[config.mk]
export PLATFORM = ihp-sg13g2
export DESIGN_NAME = alu_control_seq
export DESIGN_NICKNAME = d
export VERILOG_FILES = /design/src/rtl/alu_ctrl_pkg.sv /design/src/rtl/muldiv_iter.sv /design/src/rtl/alu_control_seq.sv
export SDC_FILE = /design/constraint.sdc
export NUM_CORES = 1
export LEC_CHECK = 0
export BUFFER_PORTS_ARGS = -buffer_cell sg13g2_buf_2
export CAP_MARGIN = 10
export CORE_MARGIN = 20
export CORE_UTILIZATION = 27
export CTS_CLUSTER_DIAMETER = 120
export DETAILED_ROUTE_END_ITERATION = 10
export GPL_TIMING_DRIVEN = 0
export PLACE_DENSITY = 0.81
export SKIP_CTS_REPAIR_TIMING = 1
export SYNTH_ARGS = -nofsm -noshare
export SYNTH_HDL_FRONTEND = slang
export SYNTH_HIERARCHICAL = 1
export SYNTH_SLANG_ARGS = --single-unit
[constraint.sdc]
create_clock -name clk -period 0.87 [get_ports clk]
set_clock_uncertainty 0.2 [all_clocks]
set_input_delay 0.1305 -clock clk [delete_from_list [all_inputs] [get_ports clk]]
set_output_delay 0.1305 -clock clk [all_outputs]
set_load 0.02 [all_outputs]
[src/rtl/alu_ctrl_pkg.sv]
// rtl/alu_ctrl_pkg.sv - ALUOp/Funct constants, ALU control codes and sequencer states
package alu_ctrl_pkg;

    localparam logic [2:0] OP_ADD   = 3'b000;
    localparam logic [2:0] OP_SUB   = 3'b001;
    localparam logic [2:0] OP_RTYPE = 3'b010;
    localparam logic [2:0] OP_AND   = 3'b100;
    localparam logic [2:0] OP_OR    = 3'b110;
    localparam logic [2:0] OP_SLT   = 3'b111;

    localparam logic [5:0] FN_NOP   = 6'b000000;
    localparam logic [5:0] FN_MFHI  = 6'b010000;
    localparam logic [5:0] FN_MFLO  = 6'b010010;
    localparam logic [5:0] FN_MULT  = 6'b011000;
    localparam logic [5:0] FN_MULTU = 6'b011001;
    localparam logic [5:0] FN_DIV   = 6'b011010;
    localparam logic [5:0] FN_DIVU  = 6'b011011;
    localparam logic [5:0] FN_ADD   = 6'b100000;
    localparam logic [5:0] FN_SUB   = 6'b100010;
    localparam logic [5:0] FN_AND   = 6'b100100;
    localparam logic [5:0] FN_OR    = 6'b100101;
    localparam logic [5:0] FN_NOR   = 6'b100111;
    localparam logic [5:0] FN_SLT   = 6'b101010;

    localparam logic [3:0] CTL_AND     = 4'b0000;
    localparam logic [3:0] CTL_OR      = 4'b0001;
    localparam logic [3:0] CTL_ADD     = 4'b0010;
    localparam logic [3:0] CTL_SUB     = 4'b0110;
    localparam logic [3:0] CTL_SLT     = 4'b0111;
    localparam logic [3:0] CTL_MFHI    = 4'b1000;
    localparam logic [3:0] CTL_MFLO    = 4'b1001;
    localparam logic [3:0] CTL_MULDIV  = 4'b1010;
    localparam logic [3:0] CTL_NOR     = 4'b1100;
    localparam logic [3:0] CTL_ILLEGAL = 4'b1111;

    localparam logic [2:0] S_IDLE = 3'd0;
    localparam logic [2:0] S_MUL  = 3'd1;
    localparam logic [2:0] S_DIV  = 3'd2;
    localparam logic [2:0] S_FIX  = 3'd3;
    localparam logic [2:0] S_DONE = 3'd4;

endpackage

[src/rtl/muldiv_iter.sv]
// rtl/muldiv_iter.sv - shift-add multiply / restoring divide datapath with sign fix-up and HI/LO
module muldiv_iter
    import alu_ctrl_pkg::*;
#(
    parameter int WIDTH = 32
) (
    input  logic             clk,
    input  logic             rst,
    input  logic             start_i,
    input  logic             div_i,
    input  logic             sgn_i,
    input  logic [WIDTH-1:0] a_i,
    input  logic [WIDTH-1:0] b_i,
    input  logic             step_i,
    input  logic             fix_i,
    output logic             last_o,
    output logic [WIDTH-1:0] hi_o,
    output logic [WIDTH-1:0] lo_o
);

    logic [WIDTH-1:0]   acc_q, sh_q, mc_q, cnt_q, hi_q, lo_q;
    logic               div_q, neg_q, negr_q;
    logic [WIDTH-1:0]   mag_a, mag_b;
    logic [WIDTH:0]     mul_sum, div_sh;
    logic [WIDTH+1:0]   div_diff;
    logic [2*WIDTH-1:0] prod, prod_fix;
    logic [WIDTH-1:0]   quo_fix, rem_fix;
    logic               unused_bits;

    assign mag_a = (sgn_i && a_i[WIDTH-1]) ? -a_i : a_i;
    assign mag_b = (sgn_i && b_i[WIDTH-1]) ? -b_i : b_i;

    assign mul_sum  = sh_q[0] ? ({1'b0, acc_q} + {1'b0, mc_q}) : {1'b0, acc_q};
    assign div_sh   = {acc_q, sh_q[WIDTH-1]};
    assign div_diff = {1'b0, div_sh} - {2'b00, mc_q};

    assign prod     = {acc_q, sh_q};
    assign prod_fix = neg_q ? -prod : prod;
    assign quo_fix  = neg_q ? -sh_q : sh_q;
    assign rem_fix  = negr_q ? -acc_q : acc_q;

    assign unused_bits = div_diff[WIDTH];

    // cnt_q walks a single one from bit 0 to bit WIDTH-1, one position per iteration
    always_ff @(posedge clk or posedge rst) begin
        if (rst) begin
            acc_q  <= '0;
            sh_q   <= '0;
            mc_q   <= '0;
            cnt_q  <= '0;
            div_q  <= 1'b0;
            neg_q  <= 1'b0;
            negr_q <= 1'b0;
            hi_q   <= '0;
            lo_q   <= '0;
        end else if (start_i) begin
            acc_q  <= '0;
            sh_q   <= div_i ? mag_a : mag_b;
            mc_q   <= div_i ? mag_b : mag_a;
            cnt_q  <= WIDTH'(1);
            div_q  <= div_i;
            neg_q  <= sgn_i & (a_i[WIDTH-1] ^ b_i[WIDTH-1]);
            negr_q <= sgn_i & a_i[WIDTH-1];
        end else if (step_i) begin
            cnt_q <= cnt_q << 1;
            if (!div_q) begin
                acc_q <= mul_sum[WIDTH:1];
                sh_q  <= {mul_sum[0], sh_q[WIDTH-1:1]};
            end else if (!div_diff[WIDTH+1]) begin
                acc_q <= div_diff[WIDTH-1:0];
                sh_q  <= {sh_q[WIDTH-2:0], 1'b1};
            end else begin
                acc_q <= div_sh[WIDTH-1:0];
                sh_q  <= {sh_q[WIDTH-2:0], 1'b0};
            end
        end else if (fix_i) begin
            hi_q <= div_q ? rem_fix : prod_fix[2*WIDTH-1:WIDTH];
            lo_q <= div_q ? quo_fix : prod_fix[WIDTH-1:0];
        end
    end

    assign last_o = cnt_q[WIDTH-1];
    assign hi_o   = hi_q;
    assign lo_o   = lo_q;

endmodule

[src/rtl/alu_control_seq.sv]
// rtl/alu_control_seq.sv - registered ALU control decoder with mul/div sequencer (ALUCTL_MULDIV_EN)
module alu_control_seq
    import alu_ctrl_pkg::*;
#(
    parameter int WIDTH = 32,
    parameter int OPW   = 3,
    parameter int CTLW  = 4
) (
    input  logic             clk,
    input  logic             reset,
    input  logic             Start,
    input  logic [OPW-1:0]   ALUOp,
    input  logic [5:0]       Funct,
    input  logic [WIDTH-1:0] A,
    input  logic [WIDTH-1:0] B,
    output logic [CTLW-1:0]  Salida,
    output logic             Error,
    output logic             Busy,
    output logic             Done,
    output logic [WIDTH-1:0] Hi,
    output logic [WIDTH-1:0] Lo
);

    logic [3:0]      dec_ctl;
    logic            dec_err, dec_mul, dec_div, dec_sgn;
    logic            accept, busy, div_zero;
    logic [CTLW-1:0] salida_q;
    logic            error_q;

    always_comb begin
        dec_ctl = CTL_ILLEGAL;
        dec_err = 1'b1;
        dec_mul = 1'b0;
        dec_div = 1'b0;
        dec_sgn = 1'b0;
        case (ALUOp)
            OPW'(OP_ADD): begin dec_ctl = CTL_ADD; dec_err = 1'b0; end
            OPW'(OP_SUB): begin dec_ctl = CTL_SUB; dec_err = 1'b0; end
            OPW'(OP_AND): begin dec_ctl = CTL_AND; dec_err = 1'b0; end
            OPW'(OP_OR):  begin dec_ctl = CTL_OR;  dec_err = 1'b0; end
            OPW'(OP_SLT): begin dec_ctl = CTL_SLT; dec_err = 1'b0; end
            OPW'(OP_RTYPE): begin
                dec_err = 1'b0;
                case (Funct)
                    FN_ADD, FN_NOP: dec_ctl = CTL_ADD;
                    FN_SUB:         dec_ctl = CTL_SUB;
                    FN_AND:         dec_ctl = CTL_AND;
                    FN_OR:          dec_ctl = CTL_OR;
                    FN_SLT:         dec_ctl = CTL_SLT;
                    FN_NOR:         dec_ctl = CTL_NOR;
`ifdef ALUCTL_MULDIV_EN
                    FN_MFHI:        dec_ctl = CTL_MFHI;
                    FN_MFLO:        dec_ctl = CTL_MFLO;
                    FN_MULT, FN_MULTU: begin
                        dec_ctl = CTL_MULDIV;
                        dec_mul = 1'b1;
                        dec_sgn = ~Funct[0];
                    end
                    FN_DIV, FN_DIVU: begin
                        dec_ctl = CTL_MULDIV;
                        dec_div = 1'b1;
                        dec_sgn = ~Funct[0];
                    end
`endif
                    default:        dec_err = 1'b1;
                endcase
            end
            default: ;
        endcase
    end

    assign accept = Start && !busy;

    always_ff @(posedge clk or posedge reset) begin
        if (reset) begin
            salida_q <= CTLW'(CTL_ADD);
            error_q  <= 1'b0;
        end else if (accept) begin
            salida_q <= CTLW'(dec_ctl);
            error_q  <= dec_err | div_zero;
        end
    end

    assign Salida = salida_q;
    assign Error  = error_q;

`ifdef ALUCTL_MULDIV_EN
    logic [2:0] state_q, state_d;
    logic       launch, last;

    assign div_zero = dec_div && (B == '0);
    assign launch   = accept && (dec_mul || (dec_div && !div_zero));

    always_comb begin
        state_d = state_q;
        case (state_q)
            S_IDLE, S_DONE: begin
                // DONE falls back to IDLE unless a new op is accepted at the same edge
                state_d = S_IDLE;
                if (accept && dec_mul)
                    state_d = S_MUL;
                else if (accept && dec_div)
                    state_d = div_zero ? S_DONE : S_DIV;
            end
            S_MUL, S_DIV: if (last) state_d = S_FIX;
            S_FIX:        state_d = S_DONE;
            default:      state_d = S_IDLE;
        endcase
    end

    always_ff @(posedge clk or posedge reset) begin
        if (reset)
            state_q <= S_IDLE;
        else
            state_q <= state_d;
    end

    assign busy = (state_q == S_MUL) || (state_q == S_DIV) || (state_q == S_FIX);
    assign Busy = busy;
    assign Done = (state_q == S_DONE);

    muldiv_iter #(.WIDTH(WIDTH)) u_muldiv (
        .clk     (clk),
        .rst     (reset),
        .start_i (launch),
        .div_i   (dec_div),
        .sgn_i   (dec_sgn),
        .a_i     (A),
        .b_i     (B),
        .step_i  ((state_q == S_MUL) || (state_q == S_DIV)),
        .fix_i   (state_q == S_FIX),
        .last_o  (last),
        .hi_o    (Hi),
        .lo_o    (Lo)
    );
`else
    logic unused_sig;

    assign div_zero   = 1'b0;
    assign busy       = 1'b0;
    assign Busy       = 1'b0;
    assign Done       = 1'b0;
    assign Hi         = '0;
    assign Lo         = '0;
    assign unused_sig = ^{A, B, dec_mul, dec_div, dec_sgn};
`endif

endmodule

==> flow_summary.json, run 1 <==
{
  "insertedDiodeCount": 0,
  "required_ns": 0.69,
  "slowest_stage": "o21ai_1",
  "worst_pin_slew_ns": 0.163,
  "relSlewSlack_pct": 93.5,
  "hold_depth": 2,
  "core_area_sq_um": 3920,
  "grt_pass1_wl_mm": 4.90,
  "drv_fanout": 0,
  "holdWs_ns": -0.0211,
  "end_kind": "flop",
  "cap_viol_max_count": 0,
  "post-route-period-util_pct": 96.0,
  "final_cell_mix": "67 x buf_1, 66 x tielo, 18 x buf_2",
  "critPathArrivalTime_ns": 0.66,
  "rsz0062_at_grt": "no",
  "clock_latency_ns": 0.14,
  "synth_area_per_cell_sq_um": 9.75,
  "reg2reg_to": "Salida[0]$_DFFE_PP0P_",
  "synth.top_cell.area_share_pct": 42.0,
  "nets": 280,
  "peakVddDrop_v": 0.00178,
  "drive_gt1_share_pct": 10.8,
  "routabilityCongestion": 0.576,
  "overflow": 0,
  "grt_use_total_pct": 4.27,
  "synth_compound_area_share_pct": 12.1,
  "clockBufferDepth": 2,
  "top_level_ports": 147,
  "firstDrtPassIters": 4,
  "highest_layer": "Metal4",
  "drc_errors": 0,
  "p_per_area_nw_per_um2": 428,
  "cts_num_sinks": 5,
  "dieArea_sq_um": 11000,
  "status": "complete, but fails checks",
  "antenna_found_initial": 0,
  "row_count": 16,
  "layout_min_cycle_time_ns": 0.835,
  "hold_viol_final": 3,
  "start_util_pct": 29.1,
  "yosysSeqAreaShare_pct": 21.5,
  "ctsRootBufferMaster": "buf_2",
  "htreeDepth": 1,
  "finalSetupViolations": 0,
  "syn2layout_area_growth_pct": 58.0,
  "worstPathCellList": "buf_2 > and2_1 > o21ai_1 > nand4_1 > nand2_1",
  "crit_path_start_kind": "input port",
  "grt_max_degree": 8,
  "route.metal4.wl_um": 14,
  "critPathMaxStageDelay_ns": 0.16,
  "die_w_um": 105,
  "syn_area_sq_um": 1140,
  "yosys-mux-area-fraction_pct": 0,
  "cts_buffers": 3,
  "postPlaceCellArea_sq_um": 1760,
  "power_w": 0.000773,
  "synth_comb_area_leader": "buffers and inverters",
  "io_buffers": 16,
  "setup_tns_ns": 0,
  "crit_type": "input port to flop",
  "postSynthCellCount": 117,
  "wire_per_inst_um": 17.2,
  "dpl.hpwl_mm": 3.25,
  "metal2_length_mm": 1.92,
  "yosys.area.top_type": "buf_1",
  "ys_top_cells_by_area": "buf_1 42%, dfrbpq_1 21%, o21ai_1 4.8%, nand2b_1 4.0%, inv_1 3.3%",
  "reg2reg_depth": 2,
  "cts_tree": "built",
  "max_freq_mhz": 1200,
  "ys.flop_type": "dfrbpq_1",
  "grt_pass1_vias": 677,
  "wirelength_mm": 3.50,
  "final_common_cell": "buf_1",
  "rrSetupSlack_ns": 0.21,
  "yosys.area_share.xor_xnor_pct": 1.27,
  "finalMaxSlewViolations": 0,
  "die-height_um": 105,
  "min_to": "Salida[0]$_DFFE_PP0P_",
  "final_antenna_net_count": 0,
  "violations": "negative hold slack",
  "min_from": "Start",
  "ys_seq_elements": 5,
  "hold_path_class": "input port to flop",
  "fin_area_sq_um": 1800,
  "clk_pin_slew_ns": 0.03,
  "first_iter_violations": 20,
  "p_leak_nw": 134,
  "route.vias.total": 666,
  "yosysUniqueCellTypes": 20,
  "taps": 0,
  "dr_wl_metal3_mm": 1.56,
  "synthSimpleGateAreaFrac_pct": 19.2,
  "via_per_inst": 3.28,
  "reg2reg_from": "Salida[0]$_DFFE_PP0P_",
  "crit_fanout": 6,
  "yosys_warnings": 3
}
[cells in the mapped netlist, drive strengths merged (3+ instances only)]
library cell and count:
a22oi 3, buf 66, dfrbpq 5, inv 7, nand2 3, nand2b 5, nor2 4, nor2b 5
o21ai 6
[cell type report]
cell class                      instances  area [sq um]
Fill cell                             271          2120
Buffer                                 66           479
Tie cell                               66           479
Multi-Input combinational cell         38           372
Sequential cell                         5           245
Timing Repair Buffer                   17           158
Inverter                                7          38.1
Clock buffer                            3          27.2
Clock inverter                          1          5.44
[per-layer routing]
metal	vias to the layer above	global-route usage, %
Metal1	414	-
Metal2	246	10.6
Metal3	6	6.97
Metal4	0	0
Metal5	-	0
[power by group]
group / switching, W / total, W / internal, W
Clock: 0.0000563 / 0.000127 / 0.0000709
Combinational: 0.000207 / 0.000308 / 0.000101
Sequential: 0.00000680 / 0.000337 / 0.000330
Total: 0.000271 / 0.000773 / 0.000502
[sequential cells by signal, indices dropped and copies added (netlist names)]
signal and cells:
Salida 4, Error 1
[critical path: cells and delay by family]
family | cells | cell delay [ns]
AOI/OAI and AO/OA | 1 | 0.16
buffers and inverters | 1 | 0.08
and+or+nand+nor | 3 | 0.29
[metrics by stage]
step | instances | setup WS (ns) | utilization (%)
floorplan | 182 | 0.0598 | -
global placement | 198 | -0.112 | 44.9
detailed placement | 198 | -0.115 | 44.9
CTS | 202 | 0.0345 | 45.7
global route | 203 | 0.000974 | 46.0
finish | 203 | 0.0352 | 46.0
[logic make-up (layout without fill, tap and decap cells)]
logic type      count (synthesis)  count (layout)
xor+xnor                        1               1
buf+inv                        73              94
simple gates                   24              24
compound gates                 13              13
other cells                     1              66
flops                           5               5
[worst max path at each step]
stage / startpoint / endpoint / cells past startpoint
after floorplan: Funct[5] / Salida[3]$_DFFE_PP0P_ / 4
after global placement: Start / Salida[0]$_DFFE_PP0P_ / 5
after detailed placement: Start / Salida[0]$_DFFE_PP0P_ / 5
after CTS: Start / Salida[0]$_DFFE_PP0P_ / 5
after global routing: Funct[1] / Salida[1]$_DFFE_PP1P_ / 5
final: Funct[1] / Salida[1]$_DFFE_PP1P_ / 5
No activity file was read; power rests on OpenSTA's default activity.
==> run 2, diff against run 1 <==
--- a/config.mk
+++ b/config.mk
@@ -5,14 +5,15 @@
 export SDC_FILE = /design/constraint.sdc
 export NUM_CORES = 1
 export LEC_CHECK = 0
+export ABC_AREA = 1
 export BUFFER_PORTS_ARGS = -buffer_cell sg13g2_buf_2
 export CAP_MARGIN = 10
 export CORE_MARGIN = 20
-export CORE_UTILIZATION = 27
+export CORE_UTILIZATION = 29
 export CTS_CLUSTER_DIAMETER = 120
 export DETAILED_ROUTE_END_ITERATION = 10
 export GPL_TIMING_DRIVEN = 0
-export PLACE_DENSITY = 0.81
+export PLACE_DENSITY = 0.82
 export SKIP_CTS_REPAIR_TIMING = 1
 export SYNTH_ARGS = -nofsm -noshare
 export SYNTH_HDL_FRONTEND = slang
==> flow_summary.json, run 2 <==
{
  "final_common_cell": "buf_1",
  "max_freq_mhz": 1120,
  "area.sequential_sq_um": 245,
  "firstDrtPassIters": 4,
  "hold_path_class": "input port to flop",
  "holdWs_ns": -0.00809,
  "cts_tree": "built",
  "highest_layer": "Metal4",
  "wire_per_inst_um": 17.8,
  "io_buffers": 16,
  "peakVddDrop_v": 0.00144,
  "metal2_length_mm": 2.22,
  "via_per_inst": 3.47,
  "multi_input_area_sq_um": 503,
  "layout_min_cycle_time_ns": 0.890,
  "finalSetupViolations": 2,
  "final_antenna_net_count": 0,
  "clock_latency_ns": 0.14,
  "yosysSeqAreaShare_pct": 19.8,
  "first_iter_violations": 49,
  "yosys.area.top_type": "buf_1",
  "p_per_area_nw_per_um2": 385,
  "synth.top_cell.area_share_pct": 38.7,
  "dieArea_sq_um": 11100,
  "finalMaxSlewViolations": 0,
  "clk_pin_slew_ns": 0.03,
  "syn_area_sq_um": 1240,
  "routabilityCongestion": 0.587,
  "crit_type": "input port to flop",
  "drv_fanout": 0,
  "ys.flop_type": "dfrbpq_1",
  "end_kind": "flop",
  "hold_viol_final": 2,
  "n_fill_cell": 254,
  "ys_top_cells_by_area": "buf_1 39%, dfrbpq_1 20%, nor2_1 7.0%, inv_1 6.2%, nand2_1 5.3%",
  "wirelength_mm": 3.96,
  "final_cell_mix": "68 x buf_1, 66 x tielo, 14 x buf_2",
  "dpl.hpwl_mm": 3.38,
  "insertedDiodeCount": 0,
  "grt_pass1_wl_mm": 5.22,
  "syn2layout_area_growth_pct": 72.3,
  "route.vias.total": 773,
  "fin_util_pct": 54.4,
  "grt_pass1_vias": 776,
  "overflow": 0,
  "synth_area_per_cell_sq_um": 9.17,
  "route.metal4.wl_um": 131,
  "worst_pin_slew_ns": 0.138,
  "row_count": 16,
  "cts_num_sinks": 5,
  "postSynthCellCount": 135,
  "top_level_ports": 147,
  "yosys_warnings": 3,
  "core_area_sq_um": 3920,
  "ys_seq_elements": 5,
  "htreeDepth": 1,
  "synth.cells.most_frequent": "66 x buf_1, 14 x inv_1, 12 x nor2_1",
  "required_ns": 0.69,
  "cts_buffers": 3,
  "die_w_um": 105,
  "yosysUniqueCellTypes": 17,
  "clockBufferDepth": 2,
  "die-height_um": 105,
  "p_leak_nw": 119,
  "status": "complete, but fails checks",
  "synth.most_common_cell": "buf_1",
  "largest_register_ffs": 4,
  "violations": "negative hold slack, negative setup slack",
  "grt_max_degree": 8,
  "grt_use_total_pct": 4.50,
  "ctsRootBufferMaster": "buf_2",
  "drive_gt1_share_pct": 22.4,
  "antenna_found_initial": 0,
  "crit_path_start_kind": "input port",
  "drc_errors": 0,
  "cap_viol_max_count": 0,
  "dr_wl_metal3_mm": 1.61,
  "relSlewSlack_pct": 94.5,
  "nets": 300,
  "rsz0062_at_grt": "yes",
  "start_util_pct": 31.6,
  "fin_ws_ns": -0.0200,
  "post-route-period-util_pct": 102,
  "post-place-ws_ns": -0.248,
  "crit_fanout": 5,
  "critPathArrivalTime_ns": 0.71,
  "taps": 0
}
run 2: cells by family after synthesis:
group | after synthesis | share of synthesized area (%)
other | 1 | 0.587
AOI/OAI and AO/OA | 9 | 7.33
buffers and inverters | 81 | 45.8
and+or+nand+nor | 39 | 26.5
DFF | 5 | 19.8
run 2: report_power, final:
group | total, W | internal [W] | switching (W)
Sequential | 0.000336 | 0.000329 | 0.00000684
Combinational | 0.000357 | 0.000128 | 0.000230
Clock | 0.000128 | 0.0000710 | 0.0000566
run 2: worst max-delay path: stages:
cell and delay, ns:
buf_16 0.06, inv_8 0.02, nand3_1 0.07, buf_4 0.10, nor2_2 0.09, nor2_2 0.05, nand2_2 0.05, nand2_2 0.05
nand2_2 0.03, a21oi_2 0.05
run 2: path summary, 6_finish.rpt:
| check | start | end | slack, ns | cells past startpoint |
|---|---|---|---|---|
| setup reg to reg | Salida[2]$_DFFE_PP0P_ | Salida[2]$_DFFE_PP0P_ | 0.24 | 2 |
| setup / recovery | Funct[4] | Salida[0]$_DFFE_PP0P_ | -0.02 | 10 |
| min in group asynchronous | reset | Salida[3]$_DFFE_PP0P_ | 0.09 | 2 |
| max in group asynchronous | reset | Salida[0]$_DFFE_PP0P_ | 0.35 | 2 |
| hold reg to reg | Error$_DFFE_PP0P_ | Error$_DFFE_PP0P_ | 0.11 | 2 |
| hold / removal | Start | Salida[0]$_DFFE_PP0P_ | -0.008 | 3 |
run 2: layout make-up:
type / count / area share [%]
inverters: 15 / 4.85
tie cells: 66 / 22.5
clock buffers: 3 / 1.28
repair buffers: 19 / 13.6
clock inverters: 1 / 0.255
plain buffers: 66 / 22.5
flip-flops and latches: 5 / 11.5
multi-input cells: 48 / 23.6
run 2: metal layers:
layer / vias up / track usage, %
Metal4: 0 / 0
Metal2: 300 / 11.3
Metal3: 15 / 7.24
Metal1: 458 / -
Metal5: - / 0
run 2: metrics by stage:
stage	area, sq um	cells	setup TNS (ns)	power [W]	hold slack, ns
floorplan	1740	200	-0.130	0.000575	0.0445
global placement	1890	216	-0.962	0.000626	0.0871
detailed placement	1890	216	-1.05	0.000629	0.0915
CTS	1920	220	-0.316	0.000758	-0.00770
global route	2130	223	-0.213	0.000870	-0.00870
finish	2130	223	-0.0225	0.000821	-0.00809
==> run 3, diff against run 2 <==
--- a/config.mk
+++ b/config.mk
@@ -13,7 +13,7 @@
 export CTS_CLUSTER_DIAMETER = 120
 export DETAILED_ROUTE_END_ITERATION = 10
 export GPL_TIMING_DRIVEN = 0
-export PLACE_DENSITY = 0.82
+export PLACE_DENSITY_LB_ADDON = 0.1
 export SKIP_CTS_REPAIR_TIMING = 1
 export SYNTH_ARGS = -nofsm -noshare
 export SYNTH_HDL_FRONTEND = slang
==> flow_summary.json, run 3 (synthesis gave the netlist of run 2 again) <==
{
  "place_inst": 216,
  "htreeDepth": 1,
  "grt_use_total_pct": 4.29,
  "multi_input_area_sq_um": 501,
  "start_util_pct": 31.6,
  "slowest_stage": "nor3_2",
  "critPathBufInv": 3,
  "cpLargestDelayFamily": "simple AND/OR/NAND/NOR gates",
  "drc_errors": 0,
  "antenna_found_initial": 0,
  "syn2layout_area_growth_pct": 72.7,
  "reg2reg_depth": 2,
  "top_level_ports": 147,
  "required_ns": 0.69,
  "p_leak_nw": 117,
  "power_w": 0.000806,
  "rrSetupSlack_ns": 0.25,
  "holdWs_ns": -0.0125,
  "firstDrtPassIters": 4,
  "crit_type": "input port to flop",
  "p_per_area_nw_per_um2": 377,
  "crit_fanout": 3,
  "wirelength_mm": 3.61,
  "core_area_sq_um": 3920,
  "area.sequential_sq_um": 245,
  "clock_latency_ns": 0.14,
  "final_common_cell": "buf_1",
  "die-height_um": 105,
  "reg2reg_to": "Salida[0]$_DFFE_PP0P_",
  "critPathMaxStageDelay_ns": 0.12,
  "min_to": "Salida[0]$_DFFE_PP0P_",
  "violations": "negative hold slack",
  "hold_viol_final": 2,
  "drive_gt1_share_pct": 22.1,
  "cap_viol_max_count": 0,
  "worst_pin_slew_ns": 0.151,
  "relSlewSlack_pct": 94.0,
  "ctsRootBufferMaster": "buf_2",
  "row_count": 16,
  "min_from": "Start",
  "rsz0062_at_grt": "yes",
  "finalMaxSlewViolations": 0,
  "taps": 0,
  "cts_buffers": 3,
  "end_kind": "flop",
  "nets": 303,
  "post-route-period-util_pct": 98.7,
  "crit_path_start_kind": "input port",
  "dieArea_sq_um": 11100,
  "n_fill_cell": 267,
  "finalSetupViolations": 0,
  "final_cells": 226,
  "final_antenna_net_count": 0,
  "peakVddDrop_v": 0.00157,
  "status": "complete, but fails checks",
  "first_iter_violations": 30,
  "die_w_um": 105,
  "cts_num_sinks": 5,
  "largest_register_ffs": 4,
  "drv_fanout": 0,
  "setup_tns_ns": 0,
  "cp-startpoint": "Funct[3]",
  "overflow": 0,
  "route.vias.total": 723,
  "max_freq_mhz": 1160,
  "grt_pass1_wl_mm": 4.97,
  "via_per_inst": 3.20,
  "io_buffers": 16,
  "grt_pass1_vias": 769,
  "clockBufferDepth": 2,
  "clk_pin_slew_ns": 0.03,
  "final_cell_mix": "70 x buf_1, 66 x tielo, 14 x buf_2",
  "hold_depth": 3,
  "layout_min_cycle_time_ns": 0.858,
  "reg2reg_from": "Salida[0]$_DFFE_PP0P_",
  "hold_path_class": "input port to flop",
  "routabilityCongestion": 0.540,
  "insertedDiodeCount": 0,
  "worstPathCellList": "buf_2 > inv_4 > nand3_1 > buf_4 > a21oi_2 > nor3_2 > nor2_1 > a21oi_1",
  "critPathArrivalTime_ns": 0.68,
  "wire_per_inst_um": 16.0,
  "grt_max_degree": 8,
  "cts_tree": "built",
  "dpl.hpwl_mm": 3.24
}
==> run 3: power by group <==
part / switching, W / internal (W)
registers: 0.00000581 / 0.000330
logic: 0.000222 / 0.000123
clock network: 0.0000551 / 0.0000709
==> run 3: stage by stage <==
stage | util (%) | instance area, sq um | hold slack (ns) | setup slack [ns]
floorplan | - | 1740 | 0.0445 | -0.0566
global placement | 48.1 | 1890 | 0.0845 | -0.221
detailed placement | 48.1 | 1890 | 0.0893 | -0.237
CTS | 49.0 | 1920 | -0.0162 | -0.0823
global route | 54.5 | 2140 | -0.00527 | -0.0292
finish | 54.5 | 2140 | -0.0125 | 0.0116
==> run 3: layout make-up <==
| type | instances | area share (%) |
|---|---|---|
| repair buffers | 22 | 13.9 |
| inverters | 15 | 4.84 |
| multi-input cells | 48 | 23.4 |
| clock inverters | 1 | 0.255 |
| flip-flops and latches | 5 | 11.5 |
| clock buffers | 3 | 1.27 |
| plain buffers | 66 | 22.4 |
| tie cells | 66 | 22.4 |
==> run 3: worst min-delay path, stage by stage <==
cell and delay (ns):
buf_2 0.06, nor2_1 0.04, a21oi_2 0.03
==> run 3: worst max path at each step <==
stage / cells past startpoint / endpoint
finish: 8 / Error$_DFFE_PP0P_
global route: 9 / Salida[3]$_DFFE_PP0P_
CTS: 9 / Salida[0]$_DFFE_PP0P_
detailed placement: 9 / Salida[0]$_DFFE_PP0P_
global placement: 9 / Salida[0]$_DFFE_PP0P_
floorplan: 8 / Salida[0]$_DFFE_PP0P_
==> run 3: per-layer routing <==
layer / global-route usage, % / up-vias / wire (um)
Metal1: - / 464 / -
Metal2: 10.8 / 257 / 2180
Metal3: 6.87 / 2 / 1430
Metal4: 0 / 0 / 9
Metal5: 0 / - / 0
